<file path="config.mk">
export PLATFORM = ihp-sg13g2
export DESIGN_NAME = dmd_scan_ctrl
export DESIGN_NICKNAME = d
export VERILOG_FILES = /design/src/rtl/dmd_scan_ctrl.sv
export SDC_FILE = /design/constraint.sdc
export NUM_CORES = 1
export LEC_CHECK = 0
export BUFFER_PORTS_ARGS = -buffer_cell sg13g2_buf_2
export CAP_MARGIN = 20
export CORE_MARGIN = 22
export CORE_UTILIZATION = 30
export DETAILED_ROUTE_END_ITERATION = 16
export PLACE_DENSITY_LB_ADDON = 0.05
export REMOVE_ABC_BUFFERS = 1
export SLEW_MARGIN = 20
export SYNTH_ARGS = -nofsm -noshare
export SYNTH_HDL_FRONTEND = slang
export SYNTH_SLANG_ARGS = --single-unit
export TNS_END_PERCENT = 20
</file>
<file path="constraint.sdc">
create_clock -name CLK -period 1.2 [get_ports CLK]
set_clock_uncertainty 0.05 [all_clocks]
set_input_delay 0.24 -clock CLK [delete_from_list [all_inputs] [get_ports CLK]]
set_output_delay 0.24 -clock CLK [all_outputs]
set_load 0.1 [all_outputs]
</file>
<file path="src/rtl/dmd_scan_ctrl.sv">
// dmd_scan_ctrl: row-scan controller for the 16x16 dot-matrix display.
// Fetches one 16-bit row from frame memory, blanks the panel, drives the
// row select and column data, strobes the latch clock, then holds the row
// for DWELL cycles before moving on. Rows 0..15 are walked continuously
// while 'en' is high.
// Optional feature macro: DMD_BRIGHT_EN (PWM-style brightness within HOLD).
module dmd_scan_ctrl #(
    parameter int unsigned DWELL     = 1000,
    parameter int unsigned BLANK_CYC = 4
) (
    input  logic        CLK,
    input  logic        RESET,
    input  logic        en,
    input  logic [1:0]  bright,
    input  logic [15:0] rd_data,
    output logic        rd_en,
    output logic [3:0]  rd_addr,
    output logic [3:0]  dmd_seg,
    output logic [15:0] dmd_column,
    output logic        DMD_CLK,
    output logic        DMD_CLR,
    output logic        frame_start
);

    typedef enum logic [2:0] {
        S_IDLE,
        S_BLANK,
        S_FETCH,
        S_LOAD,
        S_LATCH,
        S_HOLD
    } state_t;

    // Terminal counts; both counters count up from 0 after each state entry.
    localparam logic [15:0] DWELL_LAST = 16'(DWELL - 1);
    localparam logic [15:0] BLANK_LAST = 16'(BLANK_CYC - 1);

    state_t      state_q;
    logic [3:0]  row_q;
    logic [15:0] cnt_q;
    logic        rd_en_q;
    logic [3:0]  rd_addr_q;
    logic [3:0]  seg_q;
    logic [15:0] col_q;
    logic        clk_q;
    logic        clr_q;
    logic        fs_q;

`ifdef DMD_BRIGHT_EN
    logic [15:0] thresh_q;
    logic [15:0] thresh_d;
    logic [17:0] prod;

    // Lit-cycle threshold T = ((bright+1)*DWELL)>>2, never below 1.
    always_comb begin
        prod     = 18'({1'b0, bright} + 3'd1) * 18'(DWELL);
        thresh_d = 16'(prod >> 2);
        if (thresh_d == 16'd0) begin
            thresh_d = 16'd1;
        end
    end
`else
    // Brightness input is kept on the port list but has no effect here.
    logic unused_bright;
    assign unused_bright = ^bright;
`endif

    // Scan FSM: every output is a register updated together with the state.
    // The row counter survives a pass through IDLE, so re-enabling after a
    // mid-frame stop resumes at the next row rather than at row 0.
    always_ff @(posedge CLK or negedge RESET) begin
        if (!RESET) begin
            state_q   <= S_IDLE;
            row_q     <= 4'd0;
            cnt_q     <= 16'd0;
            rd_en_q   <= 1'b0;
            rd_addr_q <= 4'd0;
            seg_q     <= 4'd0;
            col_q     <= 16'd0;
            clk_q     <= 1'b0;
            clr_q     <= 1'b1;
            fs_q      <= 1'b0;
`ifdef DMD_BRIGHT_EN
            thresh_q  <= 16'd1;
`endif
        end else begin
            rd_en_q <= 1'b0;
            fs_q    <= 1'b0;
            clk_q   <= 1'b0;
            case (state_q)
                S_IDLE: begin
                    clr_q <= 1'b1;
                    col_q <= 16'd0;
                    if (en) begin
                        state_q <= S_BLANK;
                        cnt_q   <= 16'd0;
                    end
                end
                S_BLANK: begin
                    if (cnt_q == BLANK_LAST) begin
                        state_q   <= S_FETCH;
                        rd_en_q   <= 1'b1;
                        rd_addr_q <= row_q;
                        fs_q      <= (row_q == 4'd0);
                    end else begin
                        cnt_q <= cnt_q + 16'd1;
                    end
                end
                S_FETCH: begin
                    state_q <= S_LOAD;
                    seg_q   <= row_q;
                    clr_q   <= 1'b0;
                end
                S_LOAD: begin
                    state_q <= S_LATCH;
                    col_q   <= rd_data;
                    clk_q   <= 1'b1;
`ifdef DMD_BRIGHT_EN
                    thresh_q <= thresh_d;
`endif
                end
                S_LATCH: begin
                    state_q <= S_HOLD;
                    cnt_q   <= 16'd0;
                end
                S_HOLD: begin
                    if (cnt_q == DWELL_LAST) begin
                        row_q <= row_q + 4'd1;
                        clr_q <= 1'b1;
                        col_q <= 16'd0;
                        cnt_q <= 16'd0;
                        if (en) begin
                            state_q <= S_BLANK;
                        end else begin
                            state_q <= S_IDLE;
                        end
                    end else begin
                        cnt_q <= cnt_q + 16'd1;
`ifdef DMD_BRIGHT_EN
                        if ((cnt_q + 16'd1) >= thresh_q) begin
                            col_q <= 16'd0;
                            clr_q <= 1'b1;
                        end
`endif
                    end
                end
                default: begin
                    state_q <= S_IDLE;
                    clr_q   <= 1'b1;
                    col_q   <= 16'd0;
                end
            endcase
        end
    end

    assign rd_en       = rd_en_q;
    assign rd_addr     = rd_addr_q;
    assign dmd_seg     = seg_q;
    assign dmd_column  = col_q;
    assign DMD_CLK     = clk_q;
    assign DMD_CLR     = clr_q;
    assign frame_start = fs_q;

endmodule
</file>
==> reports/qor_table.md, run 1 <==
| Metric | This run | Unit |
|:---|:---|:---|
| MaxCap Viol Count | 0 | - |
| Wire length of the first global-routing pass | 14000 | µm |
| Max-slew violation count | 0 | - |
| Worst slew pin tran | 236 | ps |
| Area growth from synthesis to final layout | 23.1 | % |
| Placed instance area | 5270 | µm² |
| Die Wd | 167 | µm |
| Final Hold Viols | 0 | - |
| Clock sink count | 51 | - |
| Count of hold-fix buffers inserted at cts | 0 | - |
| Static Leak | 597 | nW |
| IO Pins | 49 | - |
| Inserted Diodes | 0 | - |
| Count of different cell masters after synthesis | 31 | - |
| Crit Reg-Reg Endpoint | DMD_CLR$_DFFE_PN1P_ | - |
| Vias per cell | 5.59 | - |
| Root Driver | buf_4 | - |
| Sequential element share of the synthesized area | 55.4 | % |
| Final min period | 1170 | ps |
| Number of well-tap cells placed | 0 | - |
| Final estimated routing congestion in global placement | 0.490 | - |
| Worst max-slew margin expressed relative to the limit | 90.6 | % |
| Setup repair after global routing missed its margin | yes | - |
| GR Util All Layers | 4.43 | % |
| #FFs+latches synth | 51 | - |
| Register clock-pin slew on the reported worst setup and hold paths | 50 | ps |
| Crit path launch type | register | - |
| Fin Setup TNS | 0 | ps |
| Source-to-sink clock delay at the later pin of the worst-skew pair | 230 | ps |
| Port-buffer cells | 46 | - |
| Floorplan die area | 27700 | µm² |
| Count of TritonRoute iterations in the first routing pass | 4 | - |
| Maximum number of pins on one net before global-route repair | 9 | - |
| Hold Slack | 113 | ps |
| Vias | 2019 | - |
| Slack of the worst reg-to-reg path | 30 | ps |
| DRC violations left | 0 | - |
| Setup Crit Path Kind | register to register | - |
| Number of nets in the layout | 379 | - |
| Hold Path Sink | dmd_column[1]$_DFFE_PN0P_ | - |
| Vias in the first global route | 2156 | - |
| Ranking of synthesized cells by area | dfrbpq_1 55%, nand2_1 7.2%, o21ai_1 4.8% | - |
| Placeable Area | 14800 | µm² |
| Min-Delay Path Depth | 3 | - |
| Worst setup EP type | register | - |
| Share of cells above drive strength 1 | 25.8 | % |
| Cell accounting for the most synthesized area | dfrbpq_1 | - |
| P per Cell Area | 1050 | nW/µm² |
| Dpl hpwl | 6970 | µm |
| Number of antenna violations at the first check in global routing | 0 | - |
| Crit path max fanout | 4 | - |
| Share of the synthesized area in the top cell type | 55.4 | % |
| Synth warnings | 1 | - |
| Launch instance of the worst register-to-register path | cnt_q[9]$_DFFE_PN0P_ | - |
| Maximum clock insertion buffer count | 2 | - |
| CTS tree | built | - |
| Number of max-fanout violations in the final report | 0 | - |
| Antenna Violating Nets Remaining | 0 | - |
| Initial DRC count | 48 | - |
| Post-DR wirelength/cell | 24.9 | µm |
| Setup-failing EPs final | 0 | - |
| Number of fill cells in the layout | 990 | - |
| Row cnt | 32 | - |
| Cells after Synth | 246 | - |
| Num CTS Buffers | 9 | - |
| Average size of a mapped cell | 18.3 | µm² |
| Worst path arrival time | 1230 | ps |
| Class of the tightest hold or removal check | input port to register | - |
| Critical path required time | 1270 | ps |
| Routed wire length | 8980 | µm |
| Cell area after synthesis | 4510 | µm² |
| Effective utilization at floorplan | 30.4 | % |
| Result of the run | complete, no violations | - |
| Worst VDD drop | 13.7 | mV |
| Overflow left after global routing | 0 | - |
| Hold path startpoint | rd_data[1] | - |
| Maximum clock frequency | 0.857 | GHz |
| Final non-filler cell area | 5550 | µm² |
| Die extent in y | 167 | µm |
| Maximum level of the CTS H-tree | 3 | - |
| Final Cycle Share | 97.2 | % |
| Cells on worst reg2reg path | 7 | - |
-- layout make-up --
class,instances,area (µm²),share of cell area (%)
Multi-Input combinational cell,173,1790,32.2
Clock inverter,5,27.2,0.491
Clock buffer,9,131,2.36
Sequential cell,51,2510,45.3
Timing Repair Buffer,112,1030,18.5
Inverter,11,61.7,1.11
-- cells in the final DEF, fill, tap and decap left out, drive strengths merged --
| cell | count |
|---|---|
| and4 | 4 |
| nand2 | 45 |
| o21ai | 24 |
| inv | 16 |
| buf | 121 |
| and3 | 4 |
| nor4 | 8 |
| xor2 | 6 |
| nor3 | 3 |
| nor2b | 1 |
| xnor2 | 5 |
| mux2 | 10 |
| a21oi | 10 |
| or2 | 3 |
| nand4 | 9 |
| dfrbpq | 51 |
| nand2b | 2 |
| a21o | 3 |
| nand3b | 1 |
| nand3 | 10 |
| or4 | 2 |
| and2 | 6 |
| nor2 | 17 |
-- repair_timing --
action,4_1_cts,5_1_grt
gates cloned,0,0
setup buffers,0,5
setup endpoints to repair,28,35
hold endpoints to repair,0,0
resized for setup,5,13
pin swaps,1,7
-- synth_stat cells --
| cell type | instances |
|---|---|
| dfrbpq_1 | 51 |
| nand2_1 | 45 |
| o21ai_1 | 24 |
| nor2_1 | 16 |
| a21oi_1 | 10 |
| inv_1 | 10 |
| mux2_1 | 10 |
| nand3_1 | 10 |
| nand4_1 | 9 |
| xor2_1 | 6 |
| and2_1 | 5 |
| buf_4 | 5 |
| xnor2_1 | 5 |
| and3_1 | 4 |
| and4_1 | 4 |
| buf_8 | 4 |
| nor4_1 | 4 |
| nor4_2 | 4 |
| a21o_1 | 3 |
| or2_1 | 3 |
| buf_2 | 2 |
| nor3_1 | 2 |
| or4_1 | 2 |
| and2_2 | 1 |
| inv_2 | 1 |
| nand2b_1 | 1 |
| nand2b_2 | 1 |
| nand3b_1 | 1 |
| nor2_2 | 1 |
| nor2b_1 | 1 |
| nor3_2 | 1 |
-- worst max path at each step --
| stage | startpoint | to | slack, ps | cells after the start |
|---|---|---|---|---|
| finish | cnt_q[9]$_DFFE_PN0P_ | DMD_CLR$_DFFE_PN1P_ | 30 | 7 |
| global route | cnt_q[6]$_DFFE_PN0P_ | cnt_q[4]$_DFFE_PN0P_ | -30 | 7 |
| CTS | cnt_q[7]$_DFFE_PN0P_ | dmd_column[5]$_DFFE_PN0P_ | 0.9 | 5 |
| detailed placement | cnt_q[7]$_DFFE_PN0P_ | cnt_q[7]$_DFFE_PN0P_ | -50 | 6 |
| global placement | cnt_q[0]$_DFFE_PN0P_ | cnt_q[7]$_DFFE_PN0P_ | -40 | 6 |
| floorplan | cnt_q[5]$_DFFE_PN0P_ | rd_addr[0]$_DFFE_PN0P_ | -30 | 4 |
-- stage by stage --
stage | util, % | power [mW] | worst slack (ps) | std cells
3_5_place_dp | 35.6 | 5.15 | -47.2 | 342
4_1_cts | 36.8 | 5.84 | 0.924 | 356
5_1_grt | 37.5 | 6.11 | -29.7 | 361
2_1_floorplan | - | 4.18 | -30.8 | 235
3_3_place_gp | 35.6 | 5.15 | -41.6 | 342
6_report | 37.5 | 5.81 | 33.1 | 361
-- worst max-delay path, cell delays in order, from the launching register on --
cell and delay [ps]:
dfrbpq_1 220, and4_1 180, and4_2 220, buf_1 90, buf_1 60, a21oi_1 80, o21ai_1 90, nand2_1 60
-- cells by family (layout without fill, tap and decap cells) --
| kind of cell | Yosys count | after routing | share of synthesized area [%] |
|---|---|---|---|
| xor gates and xnor gates | 11 | 11 | 3.54 |
| DFF | 51 | 51 | 55.4 |
| and+or+nand+nor | 115 | 115 | 23.8 |
| buffers and inverters | 22 | 137 | 5.48 |
| AOI/OAI and AO/OA | 37 | 37 | 7.69 |
| muxes | 10 | 10 | 4.03 |
-- flip-flops by register name (all words and copies together), names as in the netlist --
signal,count
DMD_CLK,1
DMD_CLR,1
cnt_q,16
dmd_column,16
dmd_seg,4
frame_start,1
rd_addr,4
rd_en,1
row_q,4
state_q,3
-- layer usage --
layer	part of all wire, %	GRT usage [%]	wire, µm
Metal5	0	0	0
Metal4	0.23	0	21
Metal3	45	7.21	4050
Metal2	55	11.0	4900
-- report_power, final --
part,switching [mW],internal (mW)
clock network,0.372,0.289
registers,0.163,2.86
logic,1.47,0.664
(Power assumes the default switching activity.)
==> inputs of run 2 (changes only) <==
--- a/config.mk
+++ b/config.mk
@@ -7,6 +7,8 @@
 export LEC_CHECK = 0
 export BUFFER_PORTS_ARGS = -buffer_cell sg13g2_buf_2
 export CAP_MARGIN = 20
+export CELL_PAD_IN_SITES_DETAIL_PLACEMENT = 1
+export CELL_PAD_IN_SITES_GLOBAL_PLACEMENT = 1
 export CORE_MARGIN = 22
 export CORE_UTILIZATION = 30
 export DETAILED_ROUTE_END_ITERATION = 16
@@ -16,4 +18,4 @@
 export SYNTH_ARGS = -nofsm -noshare
 export SYNTH_HDL_FRONTEND = slang
 export SYNTH_SLANG_ARGS = --single-unit
-export TNS_END_PERCENT = 20
+export TNS_END_PERCENT = 1
==> run 2 against run 1 <==
Net effect:
- critical path type unchanged
- power decreased by 0.40%
- global-route usage increased by 0.23 points
- via count increased by 3.0%
- routed wire length increased by 4.2%
- utilization decreased by 0.086 points
- cell area decreased by 0.23%
- worst setup slack got worse by 62 ps
- register-to-register slack got worse by 60 ps
- the run now ends with setup timing unresolved
- sequential share of layout area increased by 0.17 points
- critical path depth decreased by 1
- combinational power about the same
==> reports/qor_table.md, run 2 (synthesis results as in run 1) <==
| Metric | This run | Unit |
|:---|:---|:---|
| Number of fill cells in the layout | 1052 | - |
| Series of cell instances along the critical path | nor4_2 > and4_1 > buf_2 > and2_2 > nand4_1 > xnor2_1 | - |
| Count of TritonRoute iterations in the first routing pass | 4 | - |
| Final Cycle Share | 102 | % |
| Overflow left after global routing | 0 | - |
| Port-buffer cells | 46 | - |
| Vias | 2079 | - |
| Final non-filler cell area | 5530 | µm² |
| Longest individual stage delay on the worst path | 220 | ps |
| Routed wl Metal4 | 52 | µm |
| Register clock-pin slew on the reported worst setup and hold paths | 50 | ps |
| Worst setup EP type | register | - |
| Effective utilization at floorplan | 30.4 | % |
| Maximum clock insertion buffer count | 2 | - |
| Source-to-sink clock delay at the later pin of the worst-skew pair | 230 | ps |
| MaxCap Viol Count | 0 | - |
| Worst slew pin tran | 222 | ps |
| Routed wire length | 9350 | µm |
| Crit path max fanout | 4 | - |
| Row cnt | 32 | - |
| Post-DR wirelength/cell | 25.8 | µm |
| Number of antenna violations at the first check in global routing | 0 | - |
| P per Cell Area | 1050 | nW/µm² |
| Count of hold-fix buffers inserted at cts | 0 | - |
| Class of the tightest hold or removal check | input port to register | - |
| Number of well-tap cells placed | 0 | - |
| Root Driver | buf_4 | - |
| Post-Layout Cell Count | 362 | - |
| Maximum clock frequency | 0.814 | GHz |
| Placeable Area | 14800 | µm² |
| Floorplan die area | 27700 | µm² |
| Inserted Diodes | 0 | - |
| Critical path required time | 1270 | ps |
| Footprint of the multi-input gates | 1770 | µm² |
| Share of cells above drive strength 1 | 26.8 | % |
| Die extent in y | 167 | µm |
| Area growth from synthesis to final layout | 22.8 | % |
| Most used cells in the layout excluding fill and tap cells | 60 x buf_2, 45 x buf_1, 44 x nand2_1, 42 x dfrbpq_1, 24 x o21ai_1 | - |
| Vias in the first global route | 2313 | - |
| Final min period | 1230 | ps |
| Result of the run | complete, but fails checks | - |
| Worst path arrival time | 1300 | ps |
| Setup repair after global routing missed its margin | yes | - |
| Number of max-fanout violations in the final report | 0 | - |
| Num CTS Buffers | 9 | - |
| Vias per cell | 5.74 | - |
| Failing checks | setup timing | - |
| Max-slew violation count | 0 | - |
| Post-route setup slack | -28.6 | ps |
| IO Pins | 49 | - |
| Dpl hpwl | 7360 | µm |
| Total length of routed Metal3 wires | 4340 | µm |
| Most common cell after layout, fill and taps aside | buf_2 | - |
| CTS tree | built | - |
| Cell at the slowest stage of the critical path | and4_1 | - |
| Final Hold Viols | 0 | - |
| Maximum level of the CTS H-tree | 3 | - |
| GR Util All Layers | 4.66 | % |
| Antenna Violating Nets Remaining | 0 | - |
| Final Core Density | 37.4 | % |
| Static Leak | 576 | nW |
| Setup Crit Path Kind | register to register | - |
| Worst VDD drop | 24.1 | mV |
| Hold Slack | 113 | ps |
| Crit path launch type | register | - |
| Placed Cells incl. Taps | 345 | - |
| DRC violations left | 0 | - |
| Wire length on Metal2 | 4970 | µm |
| Setup-failing EPs final | 5 | - |
| Die Wd | 167 | µm |
| Initial DRC count | 86 | - |
| Wire length of the first global-routing pass | 14800 | µm |
| Final estimated routing congestion in global placement | 0.508 | - |
| Clock sink count | 51 | - |
| Maximum number of pins on one net before global-route repair | 9 | - |
| Worst max-slew margin expressed relative to the limit | 91.2 | % |
| Placed instance area | 5320 | µm² |
| Number of nets in the layout | 380 | - |
| Sequential cell area | 2510 | µm² |
-- run 2: per-layer routing --
| layer | track usage [%] | part of all wire [%] | vias to the layer above |
|---|---|---|---|
| Metal5 | 0 | 0 | - |
| Metal4 | 0 | 0.56 | 0 |
| Metal3 | 7.84 | 46 | 20 |
| Metal1 | - | - | 1111 |
| Metal2 | 11.2 | 53 | 948 |
-- run 2: repair_timing --
action / in CTS / in global routing
gates resized for setup: 2 / 15
gates cloned: 0 / 0
setup buffers: 0 / 3
setup endpoints to repair: 14 / 38
pin swaps: 0 / 10
-- run 2: worst paths after layout --
path,from,to,slack (ps),cells past startpoint
min in group asynchronous,RESET,cnt_q[7]$_DFFE_PN0P_,210,1
setup / recovery,cnt_q[15]$_DFFE_PN0P_,row_q[3]$_DFFE_PN0P_,-30,6
max in group asynchronous,RESET,cnt_q[4]$_DFFE_PN0P_,590,3
hold reg to reg,dmd_column[5]$_DFFE_PN0P_,dmd_column[5]$_DFFE_PN0P_,250,2
setup reg to reg,cnt_q[15]$_DFFE_PN0P_,row_q[3]$_DFFE_PN0P_,-30,6
hold / removal,rd_data[11],dmd_column[11]$_DFFE_PN0P_,110,3
-- run 2: worst max-delay path, delay by kind of cell, from the launching register on --
kind                      cells  cell delay, ps
xor gates and xnor gates      1             120
DFF                           1             200
buffers and inverters         1             100
and+or+nand+nor               4             660
-- run 2: final cells by class --
cell class | instances | share of cell area, %
sequential | 51 | 45.4
multi-input combinational | 173 | 31.9
clock buffer | 9 | 2.36
timing repair buffer | 113 | 18.7
clock inverter | 5 | 0.492
inverter | 11 | 1.11
-- run 2: report_power, final --
part / switching [mW] / total, mW / internal [mW]
clock: 0.392 / 0.682 / 0.290
sequential: 0.138 / 2.99 / 2.85
combinational: 1.48 / 2.12 / 0.640
total: 2.00 / 5.79 / 3.78
-- run 2: through the flow --
step           total power [mW]  setup TNS (ps)  worst slack [ps]
2_1_floorplan              4.18            -219             -30.8
3_3_place_gp               5.12           -23.1             -23.1
3_5_place_dp               5.14           -86.3             -36.9
4_1_cts                    5.83           -89.0             -32.9
5_1_grt                    6.10           -1480              -102
6_report                   5.79           -47.7             -28.6
==> inputs of run 3 (changes only) <==
--- a/config.mk
+++ b/config.mk
@@ -10,7 +10,7 @@
 export CELL_PAD_IN_SITES_DETAIL_PLACEMENT = 1
 export CELL_PAD_IN_SITES_GLOBAL_PLACEMENT = 1
 export CORE_MARGIN = 22
-export CORE_UTILIZATION = 30
+export CORE_UTILIZATION = 35
 export DETAILED_ROUTE_END_ITERATION = 16
 export PLACE_DENSITY_LB_ADDON = 0.05
 export REMOVE_ABC_BUFFERS = 1
==> run 3 against run 2 <==
Net effect:
- the flow now finishes without violations
- combinational power is essentially flat
- clock power down 1%
- final cell count down 1.9%
- via count shrank 1.3%
- routed wire length rose by 0.45%
- critical endpoint unchanged
- sequential power is essentially flat
- highest routed layer unchanged
- non-clock buffer count down 7
- largest power group unchanged
- cell area fell by 0.95%
- critical path depth is 1 lower
==> reports/qor_table.md, run 3 (synthesis results as in run 1) <==
| Metric | This run | Unit |
|:---|:---|:---|
| Static Leak | 428 | nW |
| Total design power | 5.78 | mW |
| DRC violations left | 0 | - |
| Final Hold Viols | 0 | - |
| Maximum number of pins on one net before global-route repair | 9 | - |
| Final min period | 1190 | ps |
| Critical path required time | 1270 | ps |
| Setup-failing EPs final | 0 | - |
| Antenna Violating Nets Remaining | 0 | - |
| Most common cell after layout, fill and taps aside | buf_2 | - |
| Highest metal layer with signal wires | Metal4 | - |
| Switching component of the power | 2.01 | mW |
| GR Util All Layers | 5.36 | % |
| Clock sink count | 51 | - |
| Slack of the worst reg-to-reg path | 10 | ps |
| Wire length of the first global-routing pass | 14700 | µm |
| Largest delay contributor family on the critical path | simple AND/OR/NAND/NOR gates | - |
| Logic gate share of total power | 36.1 | % |
| Post-DR wirelength/cell | 26.5 | µm |
| Maximum level of the CTS H-tree | 3 | - |
| Number of nets in the layout | 373 | - |
| Register clock-pin slew on the reported worst setup and hold paths | 50 | ps |
| Worst max-slew margin expressed relative to the limit | 88.8 | % |
| Launch instance of the worst register-to-register path | cnt_q[14]$_DFFE_PN0P_ | - |
| Row cnt | 29 | - |
| Pre-CTS worst setup slack | -57.6 | ps |
| CTS tree | built | - |
| Die Wd | 157 | µm |
| Most used cells in the layout excluding fill and tap cells | 51 x buf_2, 46 x buf_1, 43 x dfrbpq_1, 43 x nand2_1, 24 x o21ai_1 | - |
| Vias per cell | 5.78 | - |
| Inserted Diodes | 0 | - |
| Dpl hpwl | 7350 | µm |
| Crit Reg-Reg Endpoint | row_q[3]$_DFFE_PN0P_ | - |
| Hold Path Sink | dmd_column[4]$_DFFE_PN0P_ | - |
| Crit path launch type | register | - |
| Initial DRC count | 72 | - |
| Post-route setup slack | 10.2 | ps |
| Share of cells above drive strength 1 | 26.2 | % |
| Placed Cells incl. Taps | 338 | - |
| Hold path startpoint | rd_data[4] | - |
| Longest individual stage delay on the worst path | 250 | ps |
| Total length of routed Metal3 wires | 4160 | µm |
| Class of the tightest hold or removal check | input port to register | - |
| Result of the run | complete, no violations | - |
| IO Pins | 49 | - |
| Count of hold-fix buffers inserted at cts | 0 | - |
| Wire length on Metal2 | 5200 | µm |
| Worst path arrival time | 1260 | ps |
| Source-to-sink clock delay at the later pin of the worst-skew pair | 240 | ps |
| Series of cell instances along the critical path | nor4_2 > and4_2 > and2_2 > nand4_1 > xnor2_1 | - |
| Number of well-tap cells placed | 0 | - |
| Routed wl Metal4 | 40 | µm |
| Max-slew violation count | 0 | - |
| Buffers plus inverters on the worst setup path | 0 | - |
| Setup Crit Path Kind | register to register | - |
| Worst VDD drop | 9.05 | mV |
| Number of antenna violations at the first check in global routing | 0 | - |
| Cell at the slowest stage of the critical path | and4_2 | - |
| Routed wire length | 9390 | µm |
| Switching share of total power | 34.7 | % |
| Effective utilization at floorplan | 36.3 | % |
| Maximum clock insertion buffer count | 2 | - |
| Part of the total power dissipated in the clock network | 11.6 | % |
| Seq pwr share | 52.3 | % |
| Num CTS Buffers | 9 | - |
| Vias | 2052 | - |
| Vias in the first global route | 2279 | - |
| MaxCap Viol Count | 0 | - |
| Fin Setup TNS | 0 | ps |
| Count of TritonRoute iterations in the first routing pass | 4 | - |
| Cells on worst reg2reg path | 5 | - |
| Setup repair after global routing missed its margin | yes | - |
| Placeable Area | 12400 | µm² |
| Min-Delay Path Depth | 3 | - |
| Final estimated routing congestion in global placement | 0.466 | - |
| Overflow left after global routing | 0 | - |
| Number of max-fanout violations in the final report | 0 | - |
| Worst slew pin tran | 281 | ps |
| Final Cycle Share | 99.1 | % |
| Area growth from synthesis to final layout | 21.6 | % |
| Port-buffer cells | 46 | - |
| Maximum clock frequency | 0.840 | GHz |
| P per Cell Area | 1060 | nW/µm² |
| Root Driver | buf_4 | - |
| Floorplan die area | 24800 | µm² |
| Internal power component | 3.78 | mW |
| Crit path max fanout | 4 | - |
| Die extent in y | 157 | µm |
| Worst setup EP type | register | - |
| Post-Layout Cell Count | 355 | - |
[run 3: changes by cell type in the layout (fill, tap and decap cells not counted), sizes merged]
cell and change:
buf -7
[run 3: per-stage QoR]
| step | hold WS (ps) | area (µm²) | util, % |
|---|---|---|---|
| 5_1_grt | 85.3 | 5480 | 44.1 |
| 3_5_place_dp | 235 | 5230 | 42.2 |
| 2_1_floorplan | 223 | 4320 | - |
| 4_1_cts | 97.7 | 5410 | 43.6 |
| 6_report | 114 | 5480 | 44.1 |
| 3_3_place_gp | 230 | 5230 | 42.2 |
[run 3: what timing repair did]
item                                    CTS  global route
gates resized for setup                   6            15
setup buffers                             0             3
pin swaps                                 1            16
endpoints found under the setup margin   26            37
[run 3: worst min-delay path, cell delays in order]
cell	delay (ps)
buf_2	60
nand2_1	30
o21ai_1	40
[run 3: layer usage]
metal,track usage (%),vias up
Metal5,0,-
Metal3,8.47,10
Metal1,-,1099
Metal4,0,0
Metal2,13.6,943
[run 3: power by group through the flow]
stage	sequential (mW)	combinational [mW]	clock (mW)
2_1_floorplan	3.60	0.583	0
3_3_place_gp	3.05	2.06	0
3_5_place_dp	3.05	2.08	0
4_1_cts	3.02	2.09	0.702
5_1_grt	3.06	2.25	0.768
6_report	3.02	2.09	0.673
[run 3: final cells by class]
cell class,instances,area [µm²]
multi-input combinational,173,1790
sequential,51,2510
inverter,11,61.7
timing repair buffer,106,963
clock buffer,9,131
clock inverter,5,27.2
fill,873,6940
[run 3: worst max path at each step]
| stage | start | endpoint | cells past startpoint |
|---|---|---|---|
| after floorplan | cnt_q[5]$_DFFE_PN0P_ | rd_addr[0]$_DFFE_PN0P_ | 4 |
| after global placement | cnt_q[6]$_DFFE_PN0P_ | dmd_column[5]$_DFFE_PN0P_ | 5 |
| after detailed placement | cnt_q[6]$_DFFE_PN0P_ | cnt_q[5]$_DFFE_PN0P_ | 6 |
| after CTS | cnt_q[7]$_DFFE_PN0P_ | cnt_q[5]$_DFFE_PN0P_ | 6 |
| after global routing | cnt_q[14]$_DFFE_PN0P_ | row_q[3]$_DFFE_PN0P_ | 5 |
| final | cnt_q[14]$_DFFE_PN0P_ | row_q[3]$_DFFE_PN0P_ | 5 |
